[src/rtl/rv_fetch_queue.sv]
// rv_fetch_queue: instruction-fetch front end.
// Issues sequential fetches over a req/gnt/rvalid memory port with several
// requests in flight, buffers the returned words (tagged with their PC) in a
// small circular queue toward decode, and handles redirects: the queue is
// flushed, in-flight responses are dropped through a discard counter, and a
// misaligned target parks the unit in FAULT behind a single fault entry.
//
// Handshakes: ImemReq/ImemGnt transfer a request on a cycle where both are 1.
// ImemRvalid returns one response per grant, in order. InstrValid/InstrReady
// transfer the head entry on a cycle where both are 1. A valid output never
// depends combinationally on the matching ready input.
module rv_fetch_queue #(
    parameter int                  PC_WIDTH        = 32,
    parameter int                  INSTR_WIDTH     = 32,
    parameter int                  DEPTH           = 4,
    parameter int                  MAX_OUTSTANDING = 2,
    parameter logic [PC_WIDTH-1:0] RESET_PC        = '0
) (
    input  logic                   clk,
    input  logic                   Reset,
    output logic                   ImemReq,
    output logic [PC_WIDTH-1:0]    ImemAddr,
    input  logic                   ImemGnt,
    input  logic                   ImemRvalid,
    input  logic [INSTR_WIDTH-1:0] ImemRdata,
    input  logic                   RedirectValid,
    input  logic [PC_WIDTH-1:0]    RedirectPc,
    output logic                   InstrValid,
    input  logic                   InstrReady,
    output logic [INSTR_WIDTH-1:0] Instr,
    output logic [PC_WIDTH-1:0]    InstrPc,
    output logic                   InstrFault,
    output logic                   fsm_state
);

    localparam int CW = $clog2(DEPTH + 1);
    localparam int PW = (DEPTH > 1) ? $clog2(DEPTH) : 1;
    localparam logic [CW:0]   DEPTH_CREDIT = (CW + 1)'(DEPTH);
    localparam logic [CW-1:0] DEPTH_COUNT  = CW'(DEPTH);
    localparam logic [CW-1:0] MAX_OUT      = CW'(MAX_OUTSTANDING);
    localparam logic [PW-1:0] LAST_SLOT    = PW'(DEPTH - 1);

    typedef enum logic {
        RUN   = 1'b0,
        FAULT = 1'b1
    } state_t;

    state_t                 state;
    state_t                 state_next;
    logic [PC_WIDTH-1:0]    fetch_pc;
    logic [PC_WIDTH-1:0]    resp_pc;
    logic [CW-1:0]          count;
    logic [CW-1:0]          outstanding;
    logic [CW-1:0]          discard;
    logic [CW-1:0]          outstanding_next;
    logic [CW:0]            credit_used;
    logic [PW-1:0]          head;
    logic [PW-1:0]          tail;
    logic [INSTR_WIDTH-1:0] data_mem  [DEPTH];
    logic [PC_WIDTH-1:0]    pc_mem    [DEPTH];
    logic [DEPTH-1:0]       fault_mem;

    logic grant;
    logic pop;
    logic keep;
    logic drop;
    logic redirect_misaligned;

    function automatic logic [PW-1:0] ptr_inc(input logic [PW-1:0] p);
        return (p == LAST_SLOT) ? '0 : p + PW'(1);
    endfunction

    // Next-state logic: a redirect picks RUN or FAULT from target alignment.
    always_comb begin
        state_next = state;
        if (RedirectValid) begin
            state_next = redirect_misaligned ? FAULT : RUN;
        end
    end

    // State register.
    always_ff @(posedge clk) begin
        if (Reset) begin
            state <= RUN;
        end else begin
            state <= state_next;
        end
    end

    // Request credit, handshake qualifiers and head outputs.
    always_comb begin
        redirect_misaligned = |RedirectPc[1:0];
        // Entries queued plus responses still to be kept must fit the queue.
        credit_used = {1'b0, count} + {1'b0, outstanding} - {1'b0, discard};
        ImemReq     = !Reset && (state == RUN) && (credit_used < DEPTH_CREDIT)
                      && (outstanding < MAX_OUT);
        ImemAddr    = fetch_pc;
        grant       = ImemReq && ImemGnt;
        drop        = ImemRvalid && (discard != '0);
        keep        = ImemRvalid && (discard == '0) && (state == RUN) && !RedirectValid;
        InstrValid  = (count != '0);
        pop         = InstrValid && InstrReady && !RedirectValid;
        outstanding_next = outstanding + CW'(grant) - CW'(ImemRvalid);
        Instr       = InstrValid ? data_mem[head] : '0;
        InstrPc     = InstrValid ? pc_mem[head]   : '0;
        InstrFault  = InstrValid && fault_mem[head];
        fsm_state   = (state == FAULT);
    end

    // Fetch/response PCs, counters and queue pointers; redirect wins over all.
    always_ff @(posedge clk) begin
        if (Reset) begin
            fetch_pc    <= RESET_PC;
            resp_pc     <= RESET_PC;
            count       <= '0;
            outstanding <= '0;
            discard     <= '0;
            head        <= '0;
            tail        <= '0;
        end else begin
            outstanding <= outstanding_next;
            if (RedirectValid) begin
                // Every request still unanswered after this edge is stale.
                discard  <= outstanding_next;
                fetch_pc <= RedirectPc;
                resp_pc  <= RedirectPc;
                head     <= '0;
                if (redirect_misaligned) begin
                    count <= CW'(1);
                    tail  <= ptr_inc('0);
                end else begin
                    count <= '0;
                    tail  <= '0;
                end
            end else begin
                if (grant) begin
                    fetch_pc <= fetch_pc + PC_WIDTH'(4);
                end
                if (drop) begin
                    discard <= discard - CW'(1);
                end
                if (keep) begin
                    resp_pc <= resp_pc + PC_WIDTH'(4);
                    tail    <= ptr_inc(tail);
                end
                if (pop) begin
                    head <= ptr_inc(head);
                end
                count <= count + CW'(keep) - CW'(pop);
            end
        end
    end

    // Queue storage: kept responses, or the single fault entry at slot 0.
    always_ff @(posedge clk) begin
        if (!Reset) begin
            if (RedirectValid && redirect_misaligned) begin
                data_mem[0]  <= '0;
                pc_mem[0]    <= RedirectPc;
                fault_mem[0] <= 1'b1;
            end else if (keep) begin
                data_mem[tail]  <= ImemRdata;
                pc_mem[tail]    <= resp_pc;
                fault_mem[tail] <= 1'b0;
            end
        end
    end

    // Invariants: the credit rule prevents overflow; discards never exceed in-flight.
    always_ff @(posedge clk) begin
        if (!Reset) begin
            assert (!(keep && !pop && (count == DEPTH_COUNT)));
            assert (discard <= outstanding);
            assert (outstanding <= MAX_OUT);
        end
    end

endmodule

[config.mk]
export PLATFORM = asap7
export DESIGN_NAME = rv_fetch_queue
export DESIGN_NICKNAME = d
export VERILOG_FILES = /design/src/rtl/rv_fetch_queue.sv
export SDC_FILE = /design/constraint.sdc
export NUM_CORES = 1
export LEC_CHECK = 0
export BUFFER_PORTS_ARGS = -buffer_cell BUFx2_ASAP7_75t_R
export CAP_MARGIN = 20
export CORE_MARGIN = 1
export CORE_UTILIZATION = 55
export CORNER = TC
export CTS_CLUSTER_DIAMETER = 25
export DETAILED_ROUTE_END_ITERATION = 10
export PLACE_DENSITY_LB_ADDON = 0.12
export SETUP_SLACK_MARGIN = 5.0
export SYNTH_ARGS = -nofsm -noshare
export SYNTH_HDL_FRONTEND = slang
export SYNTH_SLANG_ARGS = --single-unit
[constraint.sdc]
# times in ps, capacitances in fF
create_clock -name clk -period 1140 [get_ports clk]
set_input_delay 57 -clock clk [delete_from_list [all_inputs] [get_ports clk]]
set_output_delay 57 -clock clk [all_outputs]
set_load 2 [all_outputs]
==> Word-level counts from Yosys, hierarchy flattened <==
Memories as Yosys holds them, arrays and structs flattened. A register that Yosys moved wholly into a read port is not among the register bits.
Index checks and enable logic that the tools add are counted.
{ "totals": {"mem_bits_rw": 256, "out_inout_bits": 100, "n_memories": 2, "inputBits": 70, "ff_bits": 82} }
{ "op_classes": {"muxes": 38, "n_addsub": 11, "order_cmp": 5, "n_bitwise": 5, "n_reduce_logical": 28, "eq_ne": 2} }
{ "mem_list": {"columns": ["memory", "words", "width", "rd", "rd_ports_with_merged_regs", "write_ports", "line_no", "source"], "rows": [
  ["data_mem", 4, 32, 1, 1, 1, "59", "logic [INSTR_WIDTH-1:0] data_mem [DEPTH];"],
  ["pc_mem", 4, 32, 1, 1, 1, "60", "logic [PC_WIDTH-1:0] pc_mem [DEPTH];"]
]} }
{ "ops": {"columns": ["op", "count"], "rows": [
  ["32-bit 2-to-1 mux", 8],
  ["32-bit by 3-bit adder with 32-bit output (second input constant)", 2],
  ["32-bit OR reduction", 2],
  ["2-bit 2-to-1 mux", 10],
  ["1-bit 2-to-1 mux", 15],
  ["1-bit logical AND", 13],
  ["3-bit 2-to-1 mux", 3],
  ["2-bit nonzero test", 4],
  ["3-bit by 1-bit adder with 3-bit output", 2],
  ["2-bit by 3-bit < comparator with 1-bit output (second input constant)", 2],
  ["3-bit nonzero test", 2],
  ["3-bit by 1-bit subtractor with 3-bit output", 2],
  ["2-bit by 1-bit adder with 2-bit output (second input constant)", 2],
  ["3-bit by 3-bit adder with 4-bit output", 1],
  ["4-bit bitwise AND", 1],
  ["2-bit equality test (second input constant)", 2],
  ["4-bit by 3-bit < comparator with 1-bit output (second input constant)", 1],
  ["4-bit NOT", 1],
  ["2-bit OR reduction", 2],
  ["4-bit by 3-bit subtractor with 4-bit output", 1],
  ["3-bit logical NOT", 1],
  ["3-bit by 2-bit < comparator with 1-bit output (second input constant)", 1],
  ["1-bit NOT", 3],
  ["3-bit AND reduction", 1],
  ["6 further kinds", 7]
]} }

==> Logic depth before layout (Yosys ltp) <==
{ "depth": {"word_depth": 10, "depth_mapped": 15, "depth_no_buf": 13} }

==> Worst setup path after synthesis <==
No wires, ideal clock.
{ "synth_path": {"path_type": "flip-flop to flip-flop", "from": "register outstanding[1]", "to": "register discard[1]", "setup_slack_ps": 591.4, "arrival_time_ps": 528.5, "required_ps": 1119.8, "path_stages_with_launch": 14, "period_less_slack_ps": 548.6, "cell_sequence": "DFFHQNx1 -> FAx1 -> AO21x1 -> AO21x1 -> FAx1 -> XNOR2x2 -> OR5x1 -> BUFx2 -> BUFx2 -> OR3x1 -> AOI21x1 -> FAx1 -> NAND2x1 -> OA211x2"} }
{ "synth_between": {"elab_chain_cells": 9, "word_cells_on_any_way": 10, "classes_between": "add/sub (4); order compare (2); mux (1); reduce/logical (3)"} }
{ "synth_lines": {"columns": ["item", "line_no", "source"], "rows": [
  ["start, declared", "53", "logic [CW-1:0] outstanding;"],
  ["start signal, assigned", "121", "outstanding <= outstanding_next;"],
  ["3-bit by 3-bit adder with 4-bit output", "94", "credit_used = {1'b0, count} + {1'b0, outstanding} - {1'b0, discard};"],
  ["4-bit by 3-bit subtractor with 4-bit output", "94", null],
  ["4-bit by 3-bit < comparator with 1-bit output", "95", "ImemReq = !Reset && (state == RUN) && (credit_used < DEPTH_CREDIT)"],
  ["1-bit logical AND", "95", null],
  ["1-bit logical AND", "96", "&& (outstanding < MAX_OUT);"],
  ["1-bit logical AND", "98", "grant = ImemReq && ImemGnt;"],
  ["3-bit by 1-bit adder with 3-bit output *", "103", "outstanding_next = outstanding + CW'(grant) - CW'(ImemRvalid);"],
  ["3-bit by 1-bit subtractor with 3-bit output *", "103", null],
  ["3-bit 2-to-1 mux *", "122", "if (RedirectValid) begin"],
  ["end signal, assigned", "124", "discard <= outstanding_next;"],
  ["end signal, assigned", "140", "discard <= discard - CW'(1);"],
  ["end, declared", "54", "logic [CW-1:0] discard;"]
]} }
Mark *: on every way between the ends. The rest lies on a longest branch, timed or not.
A chain may end at the register's enable or synchronous reset.

==> Final worst setup path <==
{ "layout_path": {"from": "register outstanding[1]", "to": "output port ImemReq"} }
{ "layout_between": {"elab_chain_cells": 5, "word_cells_on_any_way": 6, "classes_between": "add/sub (2); order compare (2); reduce/logical (2)"} }
{ "layout_lines": {"columns": ["item", "line_no", "source"], "rows": [
  ["3-bit by 3-bit adder with 4-bit output", "94", null],
  ["4-bit by 3-bit subtractor with 4-bit output", "94", null],
  ["4-bit by 3-bit < comparator with 1-bit output", "95", null],
  ["1-bit logical AND", "95", null],
  ["1-bit logical AND *", "96", null],
  ["end, declared", "21", "output logic ImemReq,"]
]} }
Marks and branches as above.

==> metrics.csv <==
metric;value;unit
status;complete, but fails checks;
violations;slew limit;
fin_cells;2298;
postCtsSetupBuffers;0;
place_inst;2111;
cp-end-kind;output port;
synthArstFlopShare;0;
syn_avg_cell_area;0.1267;sq um
die_y;23.11;microns
peakVddDrop;1.694;mV
dp_hpwl;3318;microns
drt_wl_total;5256;microns
leakagePower;250.0;nW
synthXorXnorAreaFrac;0.01767;
clock_tree.buffer_depth;3;
grt_max_degree;130;
grt_pass1_wl;8108;microns
synthAdderAreaFrac;0.004164;
cp_cell_sequence;FAx1, OA21x2, AO21x1, FAx1, XNOR2x2, OR5x1, INVx2, BUFx2;
netlist_instances;1935;
gp_congestion;0.5649;
fin_worst_skew;8.491;ps
syn_to_final_growth;10.30;%
drt_first_iter_violations;417;
fin_crit;599.1;ps
hold_class;in -> reg;
dr.pass1.iters;4;
wl_m3;2470;microns
worstPathArrival;542;ps
tritoncts;done;
portBuffers;169;
worst_hold_slack;6.927;ps
place_area;251.4;sq um
synth.distinct_cells;33;
ys_warn_count;1;
cts_buffers;42;
drv_slew;46;
grt_pass1_vias;15740;
route.vias.total;17590;
crit_required;1083;ps
crit_family;simple AND/OR/NAND/NOR gates;
die-width;23.11;microns
ys_ff_latch;338;
die-area;534.1;sq um
clock_latency;103;ps
synth_comb_area_leader;compound AO/OA/AOI/OAI gates;
pin_count;170;
powerDensity;3915;mW/mm^2
fin_total_pwr;1.058;mW
crit_slowest_cell;OR5x1;
ys.flop_type;DFFHQNx1;
clk_pin_slew;14;ps
finalSetupTns;0;ps
setup_violations;0;
path_class;reg -> out;
nFillCells;2332;
startpoint_type;flop;
antenna_cells;0;
tightest_slew;346.1;ps
drtAntennaViolNets;0;
overflow;0;
cp_num_buf_inv;2;
layout_common_cells;DFFHQNx1, BUFx2, NAND2x1;
fmax;1669;MHz
cp_common_cell;FAx1;
final_common_cell;DFFHQNx1;
slew_headroom;-0.08144;
core_area;437.8;sq um
stdcell_area;270.4;sq um
cts_hold_buf;116;
route.m4.wl;493;microns
ctsResizeCount;0;
finalCritPeriodShare;0.5255;
syn-cell-area;245.1;sq um
vias_per_cell;7.656;
ctsHtreeMaxLevel;2;
clock-sinks;338;
routedWlPerCell;2.287;microns
fin_nets;2195;
rows;77;
drc_errors;0;
wl_m2;2182;microns
syn-num-nets;2010;
grt_usage;0.1163;
seq_area;98.60;sq um
multi_input_area;125.7;sq um
cp_slowest_stage_delay;98;ps
synth_compound_area_frac;0.2812;
yosysSeqAreaShare;0.4021;
drive_gt1_frac;0.3927;
synth-simple-area-share;0.2097;
cp_max_fo;19;
cap_violations;0;
hold_viol;0;
root_buffer;BUFx4;
rsz0062_at_grt;no;
floorplan.initialDensity;0.5598;
-- state kept, by name, indices dropped and copies added, names as in the netlist, named ones only --
signal	count
tail	2
count	3
ImemAddr	31
fsm_state	1
discard	3
resp_pc	31
data_mem	128
outstanding	3
pc_mem	128
head	2
fault_mem	4
-- synth_stat cells (2+ instances only) --
master      n  area (sq um)
BUFx6f      3        0.4374
XOR2x2      9         1.443
INVx1     197         8.617
OR2x2      15         1.312
NOR3x1      2        0.3208
AND2x2     35         3.062
XNOR2x2    18         2.887
AO32x1     25         2.916
OR4x1      33         3.368
NOR2x1     98         8.573
AOI211x1    4        0.6998
AND3x1     17         1.487
OR5x1      18         2.100
AO21x1     95         8.311
FAx1        5         1.021
NAND2x1   294         25.72
OA21x2    217         22.15
DFFHQNx1  338         98.56
OA211x2   168         19.60
OA31x2      2        0.4374
AND5x1      6        0.6998
BUFx2     160         11.66
AND4x1      5        0.5103
AO221x1     3        0.4374
AO22x1     16         2.100
OR3x1      43         3.762
OAI21x1    42         4.899
AOI21x1    60         6.998
NAND3x1     3        0.4811
-- area by class of cell --
cell class                      instances  area share
Clock inverter                          1   0.0002696
Tap cell                              154     0.01661
Timing Repair Buffer                  305     0.08515
Sequential cell                       338      0.3647
Inverter                              198     0.03214
Multi-Input combinational cell       1235      0.4648
Clock buffer                           67     0.03635
-- routing by layer --
layer,GRT usage,vias to the layer above,share of wire
M6,0,0,0
M1,-,6920,-
M3,0.2287,906,0.47
M4,0.03454,135,0.094
M2,0.2845,9633,0.42
M7,0,-,0
M5,0.01931,0,0.021
-- worst reg2reg max path: cells and delay by family (launching register included) --
kind                     cells  stage delay (ps)
adder cells (fa/ha/maj)      3              168
AO/OA/AOI/OAI                5              163
AND/OR/NAND/NOR              2              119
flip-flops                   1               75
XOR/XNOR                     1               41
-- worst paths after layout --
path / from / end / slack [ps] / cells past startpoint
worst min register to register: fault_mem[2] / fault_mem[2] / 54 / 1
worst min-delay path: RedirectPc[24] / pc_mem[0][24] / 7 / 4
worst max register to register: outstanding[1] / discard[1] / 563 / 11
worst max-delay path: outstanding[1] / ImemReq / 541 / 8
-- kinds of logic (layout without fill, tap and decap cells) --
| logic type | Yosys count | count (layout) |
|---|---|---|
| buffers and inverters | 362 | 571 |
| adders and majority gates | 5 | 5 |
| xor gates and xnor gates | 27 | 27 |
| AOI/OAI and AO/OA | 634 | 634 |
| DFF | 338 | 338 |
| and+or+nand+nor | 569 | 569 |
-- metrics by stage --
step / setup slack, ps / utilization
final: 540.9 / 0.6175
after global routing: 512.2 / 0.6175
after CTS: 538.8 / 0.6162
after detailed placement: 562.9 / 0.5743
after global placement: 567.1 / 0.5743
after floorplan: 591.4 / -
-- power breakdown --
| part | switching, mW | total (mW) | internal, mW |
|---|---|---|---|
| Clock | 0.125 | 0.283 | 0.158 |
| Combinational | 0.105 | 0.253 | 0.147 |
| Sequential | 0.0586 | 0.522 | 0.464 |
| Total | 0.289 | 1.06 | 0.769 |
Note: power is estimated with default switching activity, not from simulation.
